===== config.mk =====
export PLATFORM = ihp-sg13g2
export DESIGN_NAME = adv_dma_read_scheduler
export DESIGN_NICKNAME = d
export VERILOG_FILES = /design/src/rtl/adv_dma_read_scheduler.sv
export SDC_FILE = /design/constraint.sdc
export NUM_CORES = 1
export LEC_CHECK = 0
export BUFFER_PORTS_ARGS = -buffer_cell sg13g2_buf_2
export CELL_PAD_IN_SITES_DETAIL_PLACEMENT = 1
export CELL_PAD_IN_SITES_GLOBAL_PLACEMENT = 2
export CORE_AREA = 20 20 221 224
export DETAILED_ROUTE_END_ITERATION = 16
export DIE_AREA = 0 0 241 244
export MAX_ROUTING_LAYER = Metal4
export PLACE_DENSITY_LB_ADDON = 0.1
export SYNTH_ARGS = -nofsm -noshare
export SYNTH_HDL_FRONTEND = slang
export SYNTH_SLANG_ARGS = --single-unit

===== constraint.sdc =====
create_clock -name i_clk -period 2.3 [get_ports i_clk]
set_input_delay 0.345 -clock i_clk [delete_from_list [all_inputs] [get_ports i_clk]]
set_output_delay 0.345 -clock i_clk [all_outputs]
set_load 0.02 [all_outputs]

===== src/rtl/adv_dma_read_scheduler.sv =====
// Round-robin DMA read scheduler: arbitrates per-channel descriptors, programs one controller job at a time.
// Optional per-job cycle counter enabled by defining ADV_DMA_READ_SCHED_PERF_EN.
module adv_dma_read_scheduler #(
    parameter int  P_CHANNELS = 4,
    localparam int CW         = (P_CHANNELS > 1) ? $clog2(P_CHANNELS) : 1
) (
    input  logic                    i_clk,
    input  logic                    i_rst_n,
    input  logic [P_CHANNELS-1:0]   req_valid,
    output logic [P_CHANNELS-1:0]   req_ready,
    input  logic [32*P_CHANNELS-1:0] req_host_addr,
    input  logic [32*P_CHANNELS-1:0] req_dev_addr,
    input  logic [32*P_CHANNELS-1:0] req_len,
    output logic [31:0]             dma_read_host_address,
    output logic [31:0]             dma_read_device_address,
    output logic [31:0]             dma_read_length,
    output logic                    dma_read_start,
    input  logic                    int_valid,
    output logic                    int_done,
    input  logic                    all_empty,
    output logic                    done_valid,
    input  logic                    done_ready,
    output logic [CW-1:0]           done_chan,
    output logic                    done_err,
    output logic                    busy,
    output logic [31:0]             job_cycles
);

    typedef enum logic [2:0] {
        S_IDLE, S_START, S_WAIT_INT, S_ACK, S_DRAIN, S_DONE
    } state_e;

    state_e        state_q, state_d;
    logic [CW-1:0] last_grant_q;
    logic [CW-1:0] grant;
    logic          grant_found;
    logic          accept;
    logic [31:0]   sel_host, sel_dev, sel_len;
    logic          len_bad;
    logic [31:0]   host_q, dev_q, len_q;
    logic [CW-1:0] chan_q;
    logic          err_q;

    // Search starts one past the previous winner so every waiting channel gets a turn.
    always_comb begin
        grant       = '0;
        grant_found = 1'b0;
        for (int i = 1; i <= P_CHANNELS; i++) begin
            if (!grant_found && req_valid[(int'(last_grant_q) + i) % P_CHANNELS]) begin
                grant_found = 1'b1;
                grant       = CW'((int'(last_grant_q) + i) % P_CHANNELS);
            end
        end
    end

    assign accept   = i_rst_n && (state_q == S_IDLE) && grant_found;
    assign sel_host = req_host_addr[{grant, 5'd0} +: 32];
    assign sel_dev  = req_dev_addr[{grant, 5'd0} +: 32];
    assign sel_len  = req_len[{grant, 5'd0} +: 32];
    assign len_bad  = (sel_len == 32'd0) || (sel_len[1:0] != 2'b00);

    always_ff @(posedge i_clk or negedge i_rst_n) begin
        if (!i_rst_n) begin
            state_q      <= S_IDLE;
            last_grant_q <= CW'(P_CHANNELS - 1);
            host_q       <= '0;
            dev_q        <= '0;
            len_q        <= '0;
            chan_q       <= '0;
            err_q        <= 1'b0;
        end else begin
            state_q <= state_d;
            if (accept) begin
                host_q <= sel_host;
                dev_q  <= sel_dev;
                len_q  <= sel_len;
                chan_q <= grant;
                err_q  <= len_bad;
            end
            if (state_q == S_DONE && done_ready) begin
                last_grant_q <= chan_q;
            end
        end
    end

    always_comb begin
        state_d = state_q;
        unique case (state_q)
            S_IDLE:     if (accept) state_d = len_bad ? S_DONE : S_START;
            S_START:    state_d = S_WAIT_INT;
            S_WAIT_INT: if (int_valid) state_d = S_ACK;
            S_ACK:      state_d = S_DRAIN;
            S_DRAIN:    if (all_empty) state_d = S_DONE;
            S_DONE:     if (done_ready) state_d = S_IDLE;
            default:    state_d = S_IDLE;
        endcase
    end

    always_comb begin
        req_ready = '0;
        if (accept) begin
            req_ready[grant] = 1'b1;
        end
        dma_read_start          = (state_q == S_START);
        int_done                = (state_q == S_ACK);
        done_valid              = (state_q == S_DONE);
        busy                    = (state_q != S_IDLE);
        dma_read_host_address   = host_q;
        dma_read_device_address = dev_q;
        dma_read_length         = len_q;
        done_chan               = chan_q;
        done_err                = err_q;
    end

`ifdef ADV_DMA_READ_SCHED_PERF_EN
    logic [31:0] cnt_q, cnt_cur, cnt_next, job_cycles_q;

    // The acceptance cycle counts as 1, so the count is seeded from IDLE.
    assign cnt_cur  = (state_q == S_IDLE) ? 32'd1 : cnt_q;
    assign cnt_next = (cnt_cur == 32'hFFFF_FFFF) ? cnt_cur : cnt_cur + 32'd1;

    always_ff @(posedge i_clk or negedge i_rst_n) begin
        if (!i_rst_n) begin
            cnt_q        <= '0;
            job_cycles_q <= '0;
        end else begin
            if (state_q != S_DONE) begin
                cnt_q <= cnt_next;
            end
            if (state_d == S_DONE && state_q != S_DONE) begin
                job_cycles_q <= cnt_next;
            end
        end
    end

    assign job_cycles = job_cycles_q;
`else
    assign job_cycles = '0;
`endif

endmodule


===== ihp-sg13g2_excerpts/config.mk =====
# From ihp-sg13g2/config.mk (excerpt)
# A value set with ?= is a default, which the design's own settings replace.
export DONT_USE_CELLS += \
sg13g2_lgcp_1 \
sg13g2_sighold \
sg13g2_slgcp_1 \
sg13g2_dfrbp_2
export MIN_ROUTING_LAYER    ?= Metal2
export MAX_ROUTING_LAYER    ?= Metal5

===== ihp-sg13g2_excerpts/tech.lef =====
# From ihp-sg13g2/lef/sg13g2_tech.lef (excerpt)
LAYER Metal1
  TYPE ROUTING ;
  DIRECTION HORIZONTAL ;
  PITCH 0.42 ;
  WIDTH 0.16 ;
END Metal1
LAYER Metal2
  TYPE ROUTING ;
  DIRECTION VERTICAL ;
  PITCH 0.48 ;
  WIDTH 0.20 ;
END Metal2
LAYER Metal3
  TYPE ROUTING ;
  DIRECTION HORIZONTAL ;
  PITCH 0.42 ;
  WIDTH 0.20 ;
END Metal3
LAYER Metal4
  TYPE ROUTING ;
  DIRECTION VERTICAL ;
  PITCH 0.48 ;
  WIDTH 0.20 ;
END Metal4
LAYER Metal5
  TYPE ROUTING ;
  DIRECTION HORIZONTAL ;
  PITCH 0.42 ;
  WIDTH 0.20 ;
END Metal5
# From ihp-sg13g2/lef/sg13g2_stdcell.lef (excerpt)
SITE CoreSite
  CLASS CORE ;
  SIZE 0.48 BY 3.78 ;
END CoreSite

===== ihp-sg13g2_excerpts/setRC.tcl =====
# From ihp-sg13g2/setRC.tcl (excerpt)
# Resistance in kohm and capacitance in pF, per um of wire. Final timing uses extracted values instead.
set_layer_rc -layer Metal2 -resistance 2.53519E-03 -capacitance 1.69121E-04
set_layer_rc -layer Metal3 -resistance 1.54329E-03 -capacitance 1.82832E-04
set_layer_rc -layer Metal4 -resistance 6.31424E-04 -capacitance 1.66454E-04
set_layer_rc -layer Metal5 -resistance 6.84051E-04 -capacitance 8.57431E-05
set_wire_rc -signal -resistance 2.07259E-03 -capacitance 1.73072E-04
set_wire_rc -clock -resistance 2.48603E-03 -capacitance 1.44812E-04

===== ihp-sg13g2_excerpts/cells.lib =====
/* Parts of the Liberty data used for synthesis and timing (excerpt, values as in the source).
   Cells: for some kinds of gate, the type with the most total area after synthesis of run 1. Some
   cells of the worst setup path after synthesis of run 1 are included. Delay tables are given for
   some arcs of that path. Of an arc's conditions, only those that set its delay on the path are
   kept. The other tables are samples, cut to their first index points. Other cells, attributes and
   tables are omitted. */
/* ihp-sg13g2/lib/sg13g2_stdcell_typ_1p20V_25C.lib */
library (sg13g2_stdcell_typ_1p20V_25C) {
  delay_model : table_lookup;
  capacitive_load_unit (1,pf);
  leakage_power_unit : "1pW";
  time_unit : "1ns";
  voltage_unit : "1V";
  nom_temperature : 25;
  nom_voltage : 1.2;
  operating_conditions (sg13g2_stdcell_typ_1p20V_25C) {
    process : 1;
    temperature : 25;
    voltage : 1.2;
  }
  power_lut_template (POWER_7x7ds1) {
    variable_1 : input_transition_time;
    variable_2 : total_output_net_capacitance;
  }
  lu_table_template (TIMING_DELAY_7x7ds1) {
    variable_1 : input_net_transition;
    variable_2 : total_output_net_capacitance;
  }
  power_lut_template (passive_POWER_7x1ds1) {
    variable_1 : input_transition_time;
  }
  cell (sg13g2_a21o_1) {
    area : 12.7008;
    pin (X) {
      direction : "output";
      function : "((A1*A2)+B1)";
      max_capacitance : 0.3;
      timing () {
        related_pin : "A2";
        timing_sense : positive_unate;
        timing_type : combinational;
        when : "!B1";
        cell_fall (TIMING_DELAY_7x7ds1) {
          index_1 ("0.0186, 0.0966, 0.174, 0.3294, 0.6408, 1.263, 2.5074");
          index_2 ("0.001, 0.0234, 0.039, 0.0648, 0.108, 0.18, 0.3");
          values ( \
            "0.100553, 0.165033, 0.201213, 0.259171, 0.355489, 0.515701, 0.782203", \
            "0.131804, 0.196942, 0.23306, 0.291116, 0.387456, 0.548023, 0.814058", \
            "0.153553, 0.220067, 0.256482, 0.31468, 0.411171, 0.57123, 0.837844", \
            "0.18601, 0.25557, 0.292401, 0.350942, 0.447564, 0.607951, 0.87445", \
            "0.229472, 0.306266, 0.343796, 0.40263, 0.499519, 0.660145, 0.926723", \
            "0.282862, 0.371853, 0.412092, 0.472445, 0.56862, 0.728643, 0.996356", \
            "0.351107, 0.459021, 0.503041, 0.567354, 0.664991, 0.826321, 1.09324" \
          );
        }
      }
    }
    pin (A1) {
      direction : "input";
      capacitance : 0.00271758;
    }
    pin (A2) {
      direction : "input";
      capacitance : 0.00280734;
    }
    pin (B1) {
      direction : "input";
      capacitance : 0.00263163;
    }
  }
  cell (sg13g2_buf_1) {
    area : 7.2576;
    cell_leakage_power : 110.317;
    pin (X) {
      direction : "output";
      function : "A";
      max_capacitance : 0.3;
    }
    pin (A) {
      direction : "input";
      capacitance : 0.00226339;
    }
  }
  cell (sg13g2_dfrbpq_1) {
    area : 48.9888;
    cell_leakage_power : 510.516;
    pin (Q) {
      direction : "output";
      function : "IQ";
      max_capacitance : 0.3;
    }
    pin (CLK) {
      direction : "input";
      capacitance : 0.00276968;
      internal_power () {
        rise_power (passive_POWER_7x1ds1) {
          index_1 ("0.0186, 0.0966");
          values ( \
            "0.0110468, 0.0106605" \
          );
        }
      }
    }
    pin (D) {
      direction : "input";
      capacitance : 0.00141962;
    }
    pin (RESET_B) {
      direction : "input";
      capacitance : 0.00508666;
    }
    ff (IQ,IQN) {
      clear : "RESET_B'";
      clocked_on : "CLK";
      next_state : "D";
    }
  }
  cell (sg13g2_mux4_1) {
    area : 38.1024;
    cell_leakage_power : 464.975;
    pin (X) {
      direction : "output";
      function : "(A0*(!S0*!S1))+(A1*(S0*!S1))+(A2*(!S0*S1))+(A3*(S0*S1))";
      max_capacitance : 0.3;
      internal_power () {
        related_pin : "S1";
        rise_power (POWER_7x7ds1) {
          index_1 ("0.0186, 0.0966");
          index_2 ("0.001, 0.0234");
          values ( \
            "0.00743647, 0.00773567", \
            "0.00772987, 0.00809227" \
          );
        }
      }
    }
    pin (A0) {
      direction : "input";
      capacitance : 0.0027824;
    }
    pin (A1) {
      direction : "input";
      capacitance : 0.00275974;
    }
    pin (A2) {
      direction : "input";
      capacitance : 0.00278105;
    }
    pin (A3) {
      direction : "input";
      capacitance : 0.00284281;
    }
    pin (S0) {
      direction : "input";
      capacitance : 0.00824878;
    }
    pin (S1) {
      direction : "input";
      capacitance : 0.00501805;
    }
  }
  cell (sg13g2_nand3_1) {
    area : 9.072;
    pin (Y) {
      direction : "output";
      function : "!(A*B*C)";
      max_capacitance : 0.3;
      timing () {
        related_pin : "C";
        timing_sense : negative_unate;
        timing_type : combinational;
        cell_rise (TIMING_DELAY_7x7ds1) {
          index_1 ("0.0186, 0.0966, 0.174, 0.3294, 0.6408, 1.263, 2.5074");
          index_2 ("0.001, 0.0234, 0.039, 0.0648, 0.108, 0.18, 0.3");
          values ( \
            "0.0313866, 0.0958941, 0.139441, 0.211636, 0.330721, 0.53022, 0.861751", \
            "0.0617536, 0.139592, 0.184045, 0.255866, 0.375537, 0.575159, 0.906614", \
            "0.0792797, 0.175198, 0.224006, 0.298042, 0.417999, 0.617091, 0.948859", \
            "0.102656, 0.231595, 0.291776, 0.376799, 0.503878, 0.705288, 1.03718", \
            "0.132787, 0.314283, 0.394878, 0.504831, 0.656829, 0.876483, 1.21634", \
            "0.167397, 0.421963, 0.536974, 0.685804, 0.887002, 1.15827, 1.54223", \
            "0.202573, 0.555001, 0.719473, 0.935239, 1.21367, 1.58174, 2.07117" \
          );
        }
      }
    }
    pin (A) {
      direction : "input";
      capacitance : 0.00287977;
    }
    pin (B) {
      direction : "input";
      capacitance : 0.00300949;
    }
    pin (C) {
      direction : "input";
      capacitance : 0.00297917;
    }
  }
}

* Word-level counts from Yosys, hierarchy flattened
Cells that the tools add are included.
** Storage, ports and cells
- Register bits :: 104
- Logic and storage cells :: 82
- Output and inout port bits :: 139
** Operators by class
- Reductions and logical operators :: 20
- Eq/ne operators :: 9
- Add/sub/neg operators :: 4
- Shifts and indexed selects :: 3
- $lt $le $gt $ge :: 6
- Multiplexer cells :: 29
- Bitwise logic cells :: 4
** Operators by type and width (count)
- 128-bit by 8-bit variable part select with 32-bit output :: 3
- 32-bit zero test :: 1
- 3-bit one-hot mux with 6 select lines :: 1
- 3-bit by 4-bit < comparator with 1-bit output, second input constant :: 4
- 3-bit two-way mux :: 5
- 1-bit two-way mux :: 13
- 1-bit binary-select mux with 2-bit select :: 4
- 2-bit two-way mux :: 4
- 2-bit OR reduction :: 4
- 1-bit logical AND :: 7
- 3-bit by 2-bit == test with 1-bit output, second input constant :: 2
- 3-bit == test, second input constant :: 2
- 2-bit != test, second input constant :: 3
- 2-bit by 1-bit adder with 2-bit output, second input constant :: 2
- 2-bit adder, second input constant :: 2
- 1-bit bitwise AND, first input constant :: 4
- 4-bit two-way mux :: 1
- 4-bit AND reduction :: 1
- 3-bit by 1-bit == test with 1-bit output, second input constant :: 1
- 1-bit zero test :: 3
- 3-bit zero test :: 1
- 2-bit by 3-bit < comparator with 1-bit output, second input constant :: 1
- 3-bit nonzero test :: 1
- 1-bit demux with 2-bit select :: 1
- 4 further kinds :: 4

* Longest topological paths before layout
Gate-level depths: netlist of run 1.
- Depth after elaboration :: 22
- Gate-level depth with buffers :: 10
- Gate-level depth less buffers :: 8

* Worst setup path before layout of run 1
OpenSTA, ideal clock, no wires.
- Kind :: input to output
- Start :: in req_valid[0]
- End :: out req_ready[1]
- Data required time :: 1955 ps
- Stages :: 9
- Path slack :: 567 ps
- Buffers on the path :: 4
- Data arrival time :: 1388 ps
- Cell sequence :: nand2b_1 -> a21o_1 -> nand3_1 -> buf_4 -> buf_8 -> buf_8 -> buf_4 -> inv_1 -> nor3_1
** On the way
- Cells in the longest elaborated chain, start to end :: 18
** Ends and longest elaborated chain
- from (decl) :: line 9 : input logic [P_CHANNELS-1:0] req_valid,
- 1-bit binary-select mux with 2-bit select :: line 49 : if (!grant_found && req_valid[(int'(last_grant_q) + i) % P_CHANNELS]) begin
- 1-bit two-way mux (not written as such) (2 in a row) :: line 49
- 1-bit two-way mux :: line 49
- 1-bit zero test :: line 49
- 1-bit logical AND :: line 49
- 1-bit two-way mux :: line 49
- 1-bit zero test :: line 49
- 1-bit logical AND :: line 49
- 1-bit two-way mux :: line 49
- 1-bit zero test :: line 49
- 1-bit logical AND :: line 49
- 2-bit two-way mux :: line 49
- 2-bit by 3-bit < comparator with 1-bit output (not written as such) / 2-bit by 1-bit >= comparator with 1-bit output (equally long branches) :: line 102 : req_ready[grant] = 1'b1;
- 1-bit logical AND (not written as such) :: line 102
- 1-bit two-way mux (not written as such) :: line 102
- 1-bit demux with 2-bit select :: line 102
- 4-bit two-way mux (*) :: line 101 : if (accept) begin
- to (decl) :: line 10 : output logic [P_CHANNELS-1:0] req_ready,
Every way passes the cells marked *; elsewhere a longest branch is shown, timed or not. The select of a mux whose other input is x is not followed.

* Final worst setup path of run 1
- Start :: reg last_grant_q[0]
- End :: out req_ready[1]
** On the way
- Cells in the longest elaborated chain, start to end :: 19
** Ends and longest elaborated chain
- from (decl) :: line 34 : logic [CW-1:0] last_grant_q;
- from (signal assigned) :: line 65 : last_grant_q <= CW'(P_CHANNELS - 1);
- from (signal assigned) :: line 81 : last_grant_q <= chan_q;
- 2-bit by 1-bit adder with 2-bit output :: line 49, 51
- 1-bit binary-select mux with 2-bit select :: line 49
- 1-bit two-way mux (not written as such) (2 in a row) :: line 49
- 1-bit two-way mux :: line 49
- 1-bit zero test :: line 49
- 1-bit logical AND :: line 49
- 1-bit two-way mux :: line 49
- 1-bit zero test :: line 49
- (+2 left out)
- 1-bit zero test :: line 49
- 1-bit logical AND :: line 49
- 2-bit two-way mux :: line 49
- 2-bit by 3-bit < comparator with 1-bit output (not written as such) / 2-bit by 1-bit >= comparator with 1-bit output (equally long branches) :: line 102
- 1-bit logical AND (not written as such) :: line 102
- 1-bit two-way mux (not written as such) :: line 102
- 1-bit demux with 2-bit select :: line 102
- 4-bit two-way mux (*) :: line 101
Marked as above.

* The excerpt's cells in the synthesized netlist of run 1
** Instances and area
- dfrbpq_1 :: count 104, area of all instances 5094.8 um^2
- mux4_1 :: count 96, area of all instances 3657.8 um^2
- buf_1 :: count 44, area of all instances 319.3 um^2
- a21o_1 :: count 3, area of all instances 38.1 um^2
- nand3_1 :: count 1, area of all instances 9.1 um^2
- other types (23) :: count 181, area of all instances 2788.7 um^2
- total :: count 429, area of all instances 11907.9 um^2

* Cell delays on the worst setup path before layout of run 1
OpenSTA, ideal clock, no wires.
** Launch
- Kind :: input to output
- Arrival at the input port :: 0.3450 ns
** Arc by arc
- nand2b_1 :: timing arc A_N -> Y, edges fall -> fall, input slew 0.0000 ns, fanout 1, load capacitance 0.0028 pF, cell delay 0.0625 ns, output arrival 0.4075 ns
- a21o_1 :: timing arc A2 -> X, edges fall -> fall, input slew 0.0316 ns, fanout 1, load capacitance 0.0029 pF, cell delay 0.1111 ns, output arrival 0.5186 ns
- nand3_1 :: timing arc C -> Y, edges fall -> rise, input slew 0.0276 ns, fanout 1, load capacitance 0.0039 pF, cell delay 0.0433 ns, output arrival 0.5620 ns
- buf_4 :: timing arc A -> X, edges rise -> rise, input slew 0.0371 ns, fanout 9, load capacitance 0.0747 pF, cell delay 0.1412 ns, output arrival 0.7031 ns
- buf_8 :: timing arc A -> X, edges rise -> rise, input slew 0.0893 ns, fanout 10, load capacitance 0.0566 pF, cell delay 0.1122 ns, output arrival 0.8154 ns
- buf_8 :: timing arc A -> X, edges rise -> rise, input slew 0.0439 ns, fanout 10, load capacitance 0.0804 pF, cell delay 0.0994 ns, output arrival 0.9147 ns
- buf_4 :: timing arc A -> X, edges rise -> rise, input slew 0.0536 ns, fanout 10, load capacitance 0.0772 pF, cell delay 0.1523 ns, output arrival 1.0670 ns
- inv_1 :: timing arc A -> Y, edges rise -> fall, input slew 0.0919 ns, fanout 3, load capacitance 0.0089 pF, cell delay 0.0654 ns, output arrival 1.1324 ns
- nor3_1 :: timing arc A -> Y, edges fall -> rise, input slew 0.0467 ns, fanout 1, load capacitance 0.0200 pF, cell delay 0.2552 ns, output arrival 1.3876 ns
** End of the path
- Data arrival time :: 1.3876 ns
- Data required time :: 1.9550 ns
- Path slack :: 0.5674 ns

==> summary.md, run 1 <==
| Metric | Value |
|---|---|
| Initial Utilization | `29.62%` |
| Top cells by area, synth | `dfrbpq_1 (43%), mux4_1 (31%), mux2_1 (15%)` |
| Post-DP HPWL | `39.22 mm` |
| Synthesis-to-layout area growth | `45.41%` |
| Top cell type's share of synthesized area | `42.79%` |
| Die area | `58800 sq um` |
| I/O pins | `532` |
| XOR/XNOR share of the synthesized area | `0.1219%` |
| Number of distinct library cells after synthesis | `28` |
| Root Driver | `buf_8` |
| Vias in the first global route | `6881` |
| Multiplexer share of the synthesized area | `45.35%` |
| Crit Path Class | `reg -> out` |
| Post-synth top area cell | `dfrbpq_1` |
| Clock Path Buffers | `2` |
| Worst Max-Slew Pin Slew | `0.3801 ns` |
| FF-to-FF path depth | `9` |
| Die W | `approximately 240 um` |
| Maximum VDD drop | `0.006213 V` |
| Hold Slack | `0.2368 ns` |
| WL final | `around 44 mm` |
| Pwr Density | `609.3 nW/um^2` |
| Main combinational cell family by area after synthesis | `multiplexers` |
| ANT cells | `0` |
| Tapcells | `0` |
| Share of cells above drive strength 1 | `53.93%` |
| Gate Count Post-Synth | `approximately 430` |
| Final worst-path cycle share | `81.48%` |
| Congestion Overflow GR | `0` |
| Minimum clock period after layout | `1.874 ns` |
| Worst endpoint data arrival time | `1.53 ns` |
| Final #Nets | `1379` |
| Routed Antenna Nets | `0` |
| Slew HR | `approximately 85%` |
| RSZ-0062 raised after global routing | `no` |
| CTS sink count | `104` |
| Worst Path Required | `1.96 ns` |
| Pre-Repair DR Iteration Count | `4` |
| Die Y | `244 um` |
| H-Tree Depth | `4` |
| CTS tree | `done` |
| Placed Area | `16520 sq um` |
| Residual DRC | `0` |
| Later-pin clock latency in the skew report | `0.30 ns` |
| Buffers on Ports | `~500` |
| Final Max Slew Viols | `0` |
| DR vias | `around 5700` |
| Resized cells post-CTS | `0` |
| Total track usage | `13.27%` |
| Postcts setup bufs | `0` |
| Clock Pin Slew Worst Setup and Hold Paths | `0.03 ns` |
| Lkg Pwr | `1484 nW` |
| Max-Cap Viols | `0` |
| First-pass GRT wire length | `60.20 mm` |
| HP Class | `in -> async` |
| Core footprint | `40200 sq um` |
| Power, Total | `about 11 mW` |
| Hold-fix buffers, CTS | `0` |
| #FFs+latches synth | `~100` |
| Sequential share of the synthesized area | `42.79%` |
| Largest net degree at the start of global routing | `17` |
| Failing checks | `fanout limit` |
| FP Rows | `53` |
| Clock Skew | `around 0.0043 ns` |
| Max FO, Critical Path | `8` |
| Achievable Freq | `533.6 MHz` |
| Final hold vios | `0` |
| Setup crit start kind | `flop` |
| Post-synthesis simple-gate area fraction | `3.931%` |
| Worst Setup End Kind | `output pin` |
| Setup TNS | `0 ns` |
| Compound-gate portion of the synthesized area | `1.448%` |
| Avg Cell Area, Syn | `27.76 sq um` |
| RePlAce Congestion | `0.8207` |
| Initial DRC Count | `roughly 200` |
| DR WL/cell | `~44 um` |
| Post-route cell area | `17310 sq um` |
| Synth warnings | `1` |
| Mapped Area | `11910 sq um` |
| CTS buffer count | `17` |
| Max-fanout violation count | `1` |
| Initial antenna violation count | `0` |
| Status | `finished with violations` |
| Vias per cell | `5.733` |
| Final setup fails | `0` |
==> layout by cell type, fill, tap and decap left out <==
cell type  count
inv_1         12
and4_1         2
buf_2        508
nor3_1         7
buf_4          2
a21oi_2        1
nor2b_1        5
o21ai_1        5
dfrbpq_1     104
mux4_1        96
mux2_1        96
and2_1         5
buf_1         63
or3_1          1
nor4_2         6
a221oi_1       2
nand2_1        4
nor2_1         9
nand3_1        1
buf_8          2
a21oi_1        5
or2_1          1
buf_16        16
tielo         32
xnor2_1        1
nand2b_1       2
a21o_1         3
nor4_1         1
==> routing by layer <==
| metal | vias to the layer above | global-route usage [%] | wire length (um) |
|---|---|---|---|
| Metal1 | 2950 | - | - |
| Metal2 | 2703 | 22.07 | 21870 |
| Metal3 | 34 | 16.68 | 21650 |
| Metal4 | 0 | 0.05264 | 564 |
| Metal5 | - | - | 0 |
==> cell families after synthesis <==
family,Yosys count
xor+xnor,1
compound gates,16
mux,192
other cells,1
simple gates,44
flops,104
buf+inv,71
==> power by group <==
group	internal [mW]	switching [mW]
clock	1.05	0.553
sequential	3.72	0.332
combinational	2.75	2.15
total	7.51	3.03
==> metrics by stage <==
| step | cells | util [%] | worst slack [ns] |
|---|---|---|---|
| 2_1_floorplan | 460 | - | 0.5674 |
| 4_1_cts | 992 | 43.08 | 0.3493 |
| 3_5_place_dp | 967 | 41.10 | 0.1728 |
| 3_3_place_gp | 967 | 41.10 | 0.2381 |
| 5_1_grt | 992 | 43.08 | 0.2519 |
| 6_report | 992 | 43.08 | 0.4261 |
==> path summary, 6_finish.rpt <==
path | startpoint | end | slack, ns
worst max-delay path | last_grant_q[0]$_DFFE_PN1P_ | req_ready[1] | 0.43
worst min-delay path | i_rst_n | dma_read_length[26]$_DFFE_PN0P_ | 0.24
worst max register to register | last_grant_q[0]$_DFFE_PN1P_ | state_q[2]$_DFFE_PN0P_ | 0.43
worst min register to register | done_err$_DFFE_PN0P_ | done_err$_DFFE_PN0P_ | 0.28
max in group asynchronous | i_rst_n | dma_read_host_address[18]$_DFFE_PN0P_ | 0.94
min in group i_clk | done_ready | state_q[0]$_DFFE_PN0P_ | 0.26
==> layout make-up <==
class,count,area (sq um)
clock buffers,17,749.3
clock inverters,8,43.55
fillers,2657,22880
inverters,4,21.77
multi-input cells,253,6055
flip-flops and latches,104,5095
tie cells,32,232.2
repair buffers,574,5118
==> Yosys cell counts <==
cell and n:
nand2_1 4, inv_1 4, nor3_1 7, nor2b_1 5
and2_1 5, nand3_1 1, and4_1 2, a21o_1 3
buf_4 5, buf_1 44, mux4_1 96, buf_16 2
a21oi_2 1, or3_1 1, o21ai_1 5, buf_2 9
tielo 1, buf_8 7, a221oi_1 2, a21oi_1 5
or2_1 1, xnor2_1 1, nand2b_1 2, mux2_1 96
nor4_2 6, nor2_1 9, nor4_1 1, dfrbpq_1 104
==> critical path, cell delays in order (launching register included) <==
cell	delay, ns
dfrbpq_1	0.22
nand2_1	0.09
a21o_1	0.12
nand3_1	0.08
buf_8	0.11
buf_2	0.11
buf_2	0.16
inv_1	0.08
nor3_1	0.12
buf_2	0.14
==> registers in the layout (all words and copies together), names as in the netlist <==
name,count
dma_read_device_address,32
dma_read_host_address,32
dma_read_length,32
state_q,3
done_chan,2
last_grant_q,2
done_err,1
Power figures use the tool's default switching activity.
==> run 2: changes to the inputs <==
--- a/config.mk
+++ b/config.mk
@@ -8,9 +8,9 @@
 export BUFFER_PORTS_ARGS = -buffer_cell sg13g2_buf_2
 export CELL_PAD_IN_SITES_DETAIL_PLACEMENT = 1
 export CELL_PAD_IN_SITES_GLOBAL_PLACEMENT = 2
-export CORE_AREA = 20 20 221 224
+export CORE_AREA = 20 20 228 231
 export DETAILED_ROUTE_END_ITERATION = 16
-export DIE_AREA = 0 0 241 244
+export DIE_AREA = 0 0 248 251
 export MAX_ROUTING_LAYER = Metal4
 export PLACE_DENSITY_LB_ADDON = 0.1
 export SYNTH_ARGS = -nofsm -noshare
==> constraint.sdc (replaced) <==
create_clock -name i_clk -period 1.9 [get_ports i_clk]
set_input_delay 0.285 -clock i_clk [delete_from_list [all_inputs] [get_ports i_clk]]
set_output_delay 0.285 -clock i_clk [all_outputs]
set_load 0.02 [all_outputs]
==> run 2 against run 1 <==
The run still ends with fanout limit unresolved. Global-route usage fell by 0.46 points. First-iteration DRC count fell by 14%. Clock power rose by 21%. Cell count rose by 3.9%. Routed wire length rose by 2.1%. Cell area rose by 3.1%. Count of clock-buffer cells in the layout did not move. Highest routed layer unchanged.
==> summary.md, run 2 (synthesis results as in run 1) <==
| Metric | Value |
|---|---|
| Pre-Repair DR Iteration Count | `4` |
| Largest net degree at the start of global routing | `17` |
| Setup crit start kind | `flop` |
| Fin util | `41.30%` |
| Die W | `approximately 250 um` |
| Clk pwr share | `14.8%` |
| CTS tree | `done` |
| Net Switching | `3.805 mW` |
| Post-DP HPWL | `roughly 40 mm` |
| Congestion Overflow GR | `0` |
| Final setup fails | `0` |
| Buffers on Ports | `around 500` |
| Status | `finished with violations` |
| H-Tree Depth | `4` |
| Die Y | `251 um` |
| Hold path endpoint | `state_q[0]$_DFFE_PN0P_` |
| Failing checks | `fanout limit` |
| Total track usage | `12.82%` |
| Final WS setup | `0.1112 ns` |
| RR Startpoint | `last_grant_q[0]$_DFFE_PN1P_` |
| Hold-fix buffers, CTS | `0` |
| Post-Layout Cell Count | `1031` |
| Clock Pin Slew Worst Setup and Hold Paths | `0.03 ns` |
| Final hold vios | `0` |
| FF-to-FF path depth | `11` |
| Clock Skew | `0.01010 ns` |
| Grt peak-use layer | `Metal2` |
| Worst Setup End Kind | `flop` |
| Later-pin clock latency in the skew report | `around 0.3 ns` |
| Grt Metal3 use | `16.44%` |
| Minimum clock period after layout | `between 1.5 and 2 ns` |
| Tapcells | `0` |
| Worst Max-Slew Pin Slew | `0.3285 ns` |
| DR WL/cell | `43.64 um` |
| Placed Instances | `1000` |
| I/O pins | `532` |
| Vias per cell | `5.691` |
| R2R setup slack | `between 0.1 and 0.15 ns` |
| Residual DRC | `0` |
| Vias in the first global route | `7117` |
| Hold Slack | `0.1833 ns` |
| RePlAce Congestion | `0.8452` |
| Worst r2r dst | `state_q[2]$_DFFE_PN0P_` |
| FP Rows | `55` |
| Initial Utilization | `27.56%` |
| CTS buffer count | `17` |
| Slew HR | `86.90%` |
| Initial DRC Count | `~170` |
| Clock Path Buffers | `2` |
| Core footprint | `43210 sq um` |
| Cell Int Power | `around 9.4 mW` |
| Switching share of power | `28.89%` |
| ANT cells | `0` |
| Root Driver | `buf_8` |
| WL final | `44.99 mm` |
| HP Class | `in -> reg` |
| Pwr Density | `738.1 nW/um^2` |
| CTS sink count | `104` |
| Die area | `62250 sq um` |
| Achievable Freq | `roughly 560 MHz` |
| Hold Startpoint | `done_ready` |
| Power, Total | `13.17 mW` |
| Maximum VDD drop | `0.01377 V` |
| Initial antenna violation count | `0` |
| Global Route Metal2 Usage | `20.85%` |
| DR vias | `5867` |
| Commonest non-fill, non-tap cell in the layout | `buf_2` |
| Share of cells above drive strength 1 | `54.32%` |
| Worst endpoint data arrival time | `around 2.0 ns` |
| Worst Path Required | `2.07 ns` |
| WHS Path Cells | `3` |
| Final worst-path cycle share | `94.15%` |
| Post-Place Setup Slack | `-0.4260 ns` |
| Metal4 GRT Util | `0.07116%` |
| Max-Cap Viols | `0` |
| First-pass GRT wire length | `61.73 mm` |
| Synthesis-to-layout area growth | `49.87%` |
| Final Max Slew Viols | `0` |
| Lkg Pwr | `1642 nW` |
| Gate power share | `about half` |
| Crit Path Class | `reg -> reg` |
| Commonest non-fill, non-tap cells in the layout | `buf_2 (516), dfrbpq_1 (102), mux4_1 (96), mux2_1 (96), buf_1 (81)` |
| Flop pwr share | `37.1%` |
| Final #Nets | `1418` |
| Max-fanout violation count | `1` |
| Max FO, Critical Path | `7` |
| Routed Antenna Nets | `0` |
run 2: cell count changes in the layout (fill, tap and decap cells not counted):
cell | previous run | this run
buf_4 | 2 | 6
dfrbpq_1 | 104 | 102
nor2b_2 | 0 | 1
nor2b_1 | 5 | 4
nor3_1 | 7 | 6
buf_16 | 16 | 18
nor3_2 | 0 | 1
buf_2 | 508 | 516
buf_1 | 63 | 81
dfrbpq_2 | 0 | 2
buf_8 | 2 | 9
run 2: how the worst max path moves through the flow:
stage	slack, ns	endpoint	cells past startpoint	start
6_report	0.11	state_q[2]$_DFFE_PN0P_	11	last_grant_q[0]$_DFFE_PN1P_
5_1_grt	-0.01	state_q[2]$_DFFE_PN0P_	11	last_grant_q[0]$_DFFE_PN1P_
4_1_cts	0.01	state_q[2]$_DFFE_PN0P_	10	last_grant_q[1]$_DFFE_PN1P_
3_5_place_dp	-0.43	state_q[2]$_DFFE_PN0P_	12	req_valid[1]
3_3_place_gp	-0.02	dma_read_host_address[31]$_DFFE_PN0P_	9	req_valid[1]
2_1_floorplan	0.29	req_ready[1]	9	req_valid[0]
run 2: power groups by stage:
stage               combinational [mW]  sequential, mW  clock (mW)
detailed placement                6.37            4.93           0
floorplan                         3.62            5.42           0
global placement                  6.31            4.90           0
global route                      6.73            5.01        2.07
CTS                               6.40            4.92        1.99
finish                            6.33            4.89        1.95
run 2: area by class of cell:
cell class,count,area (sq um)
repair buffers,613,5636
clock buffers,17,749.3
clock inverters,8,43.55
multi-input cells,253,6066
flip-flops and latches,104,5098
inverters,4,21.77
fillers,2915,25360
tie cells,32,232.2
run 2: through the flow:
step	setup TNS (ns)	instance area (sq um)
2_1_floorplan	0	12130
3_3_place_gp	-0.04462	16960
3_5_place_dp	-2.118	16970
4_1_cts	0	17800
5_1_grt	-0.01198	17850
6_report	0	17850
run 2: repair_timing:
action,CTS,global route
setup buffers,3,3
pin swaps,1,2
endpoints found under the setup margin,6,30
resized for setup,3,4
run 2: layer usage:
metal   routed length (um)  up-vias
Metal1                   -     3033
Metal2               22150     2809
Metal3               22510       25
Metal4                 326        0
Metal5                   0        -
run 2: worst max-delay path, cell delays in order (launching register included):
cell and delay (ns):
dfrbpq_2 0.20, and2_1 0.09, a221oi_1 0.14, buf_2 0.12, buf_8 0.09, buf_4 0.11, buf_8 0.10, mux4_1 0.27
nor4_2 0.14, and4_1 0.20, a21oi_2 0.09, o21ai_1 0.10
==> run 3: changes to the inputs <==
--- a/config.mk
+++ b/config.mk
@@ -12,7 +12,7 @@
 export DETAILED_ROUTE_END_ITERATION = 16
 export DIE_AREA = 0 0 248 251
 export MAX_ROUTING_LAYER = Metal4
-export PLACE_DENSITY_LB_ADDON = 0.1
+export PLACE_DENSITY = 0.84
 export SYNTH_ARGS = -nofsm -noshare
 export SYNTH_HDL_FRONTEND = slang
 export SYNTH_SLANG_ARGS = --single-unit
==> run 3 against run 2 <==
Fmax rose by 0.20%. Largest cell class unchanged. First-iteration DRC count up 37%. Combinational power is 1% higher. Via count rose by 1.3%. Clock skew rose by 0.0084 ns. Register-to-register slack about the same. Critical path depth rose by 2. The run still ends with fanout limit unresolved. Critical endpoint is now done_err$_DFFE_PN0P_. Critical path type unchanged.
==> summary.md, run 3 (synthesis results as in run 1) <==
| Metric | Value |
|---|---|
| Initial DRC Count | `231` |
| Worst Max-Slew Pin Slew | `around 0.34 ns` |
| Commonest non-fill, non-tap cell in the layout | `buf_2` |
| Failing checks | `fanout limit` |
| Post-Place Setup Slack | `-0.07808 ns` |
| Share of cells above drive strength 1 | `53.64%` |
| Congestion Overflow GR | `0` |
| WL final | `approximately 44 mm` |
| Metal4 wire len | `approximately 460 um` |
| Worst r2r dst | `done_err$_DFFE_PN0P_` |
| Achievable Freq | `560.1 MHz` |
| Worst setup endpoint | `done_err$_DFFE_PN0P_` |
| Clk pwr share | `14.7%` |
| CTS sink count | `104` |
| Setup crit start kind | `flop` |
| Die area | `62250 sq um` |
| Post-DP HPWL | `39.28 mm` |
| R2R setup slack | `roughly 0.11 ns` |
| Max FO, Critical Path | `8` |
| Final WS setup | `~0.11 ns` |
| Root Driver | `buf_8` |
| Pwr Density | `between 700 and 800 nW/um^2` |
| Final worst-path cycle share | `93.96%` |
| Net Switching | `approximately 3.8 mW` |
| Clock Skew | `around 0.019 ns` |
| CTS tree | `done` |
| Initial Utilization | `27.56%` |
| Maximum VDD drop | `0.008183 V` |
| Max-fanout violation count | `1` |
| Final #Nets | `1431` |
| Vias in the first global route | `6840` |
| CTS buffer count | `17` |
| Worst endpoint data arrival time | `1.96 ns` |
| Die Y | `251 um` |
| Initial antenna violation count | `0` |
| Status | `finished with violations` |
| Buffers on Ports | `499` |
| Total track usage | `12.54%` |
| HP Class | `in -> reg` |
| Routed wl Metal3 | `21.99 mm` |
| Core footprint | `43210 sq um` |
| Clock Path Buffers | `2` |
| Gate power share | `between 40% and 50%` |
| Later-pin clock latency in the skew report | `0.31 ns` |
| Worst Setup End Kind | `flop` |
| Routed Antenna Nets | `0` |
| Die W | `248 um` |
| Crit Path Class | `reg -> reg` |
| Slew HR | `86.46%` |
| RR Startpoint | `last_grant_q[0]$_DFFE_PN1P_` |
| Max-Cap Viols | `0` |
| Switching share of power | `28.67%` |
| DR WL/cell | `around 43 um` |
| Tapcells | `0` |
| Crit path from | `last_grant_q[0]$_DFFE_PN1P_` |
| First-pass GRT wire length | `60.56 mm` |
| FP Rows | `55` |
| Clock Pin Slew Worst Setup and Hold Paths | `0.03 ns` |
| Hold-fix buffers, CTS | `0` |
| FF-to-FF path depth | `13` |
| Worst Path Required | `2.08 ns` |
| DR vias | `just under 6000` |
| ANT cells | `0` |
| RePlAce Congestion | `~0.84` |
| I/O pins | `around 530` |
| Cell Int Power | `9.454 mW` |
| Pre-Repair DR Iteration Count | `4` |
| DRT Metal2 WL | `21.97 mm` |
| Final Max Slew Viols | `0` |
| Residual DRC | `0` |
| Synthesis-to-layout area growth | `51.39%` |
| Minimum clock period after layout | `1.785 ns` |
| Final setup fails | `0` |
| Flop pwr share | `36.9%` |
| Hold Slack | `~0.18 ns` |
| Commonest non-fill, non-tap cells in the layout | `buf_2 (515), dfrbpq_1 (103), mux4_1 (96), mux2_1 (96), buf_1 (94)` |
| H-Tree Depth | `4` |
| Final hold vios | `0` |
| Vias per cell | `5.694` |
| Lkg Pwr | `1629 nW` |
| Largest net degree at the start of global routing | `17` |
| Setup TNS | `0 ns` |
-- run 3: worst min-delay path by stage --
stage,start,endpoint,slack (ns),cells past startpoint
2_1_floorplan,last_grant_q[0]$_DFFE_PN1P_,last_grant_q[0]$_DFFE_PN1P_,0.29,2
3_3_place_gp,done_chan[0]$_DFFE_PN0P_,last_grant_q[0]$_DFFE_PN1P_,0.28,1
3_5_place_dp,done_err$_DFFE_PN0P_,done_err$_DFFE_PN0P_,0.29,2
4_1_cts,done_ready,state_q[0]$_DFFE_PN0P_,0.17,3
5_1_grt,done_ready,state_q[0]$_DFFE_PN0P_,0.12,3
6_report,done_ready,state_q[0]$_DFFE_PN0P_,0.18,3
-- run 3: what timing repair did --
| action | 4_1_cts | 5_1_grt |
|---|---|---|
| endpoints found under the setup margin | 1 | 5 |
| pin swaps | 1 | 8 |
| resized for setup | 1 | 9 |
| setup buffers | 1 | 8 |
| gates cloned | 0 | 0 |
-- run 3: routing by layer --
layer / global-route usage (%) / up-vias / share of wire, %
Metal1: - / 3057 / -
Metal2: 20.71 / 2838 / 49
Metal3: 15.88 / 50 / 50
Metal4: 0.04270 / 0 / 1.0
Metal5: - / - / 0
-- run 3: power by group through the flow --
stage,registers [mW],logic [mW],clock network [mW]
after floorplan,5.42,3.62,0
after global placement,4.90,6.30,0
after detailed placement,4.93,6.36,0
after CTS,4.91,6.39,1.99
after global routing,4.99,6.79,2.09
final,4.89,6.42,1.94
-- run 3: critical path, stage by stage, from the launching register on --
cell      delay [ns]
dfrbpq_2        0.19
and2_1          0.08
buf_1           0.07
o21ai_1         0.08
nand3_1         0.14
buf_2           0.12
buf_8           0.10
buf_8           0.10
buf_1           0.10
mux4_1          0.16
nor4_2          0.14
and4_1          0.19
a21oi_2         0.08
o21ai_1         0.10
-- run 3: metrics by stage --
stage	instances	utilization [%]	power, mW	area (sq um)
final	1044	41.72	13.26	18030
after global routing	1044	41.72	13.87	18030
after CTS	1036	41.44	13.30	17900
after detailed placement	1010	39.58	11.29	17100
after global placement	1010	39.58	11.20	17100
after floorplan	460	-	9.035	12130
-- run 3: cell type report --
type                       count  area, sq um
tie                           32        232.2
sequential                   104         5097
fill                        2911        25180
inverter                       4        21.77
timing repair buffer         626         5812
clock inverter                 8        43.55
clock buffer                  17        749.3
multi-input combinational    253         6073
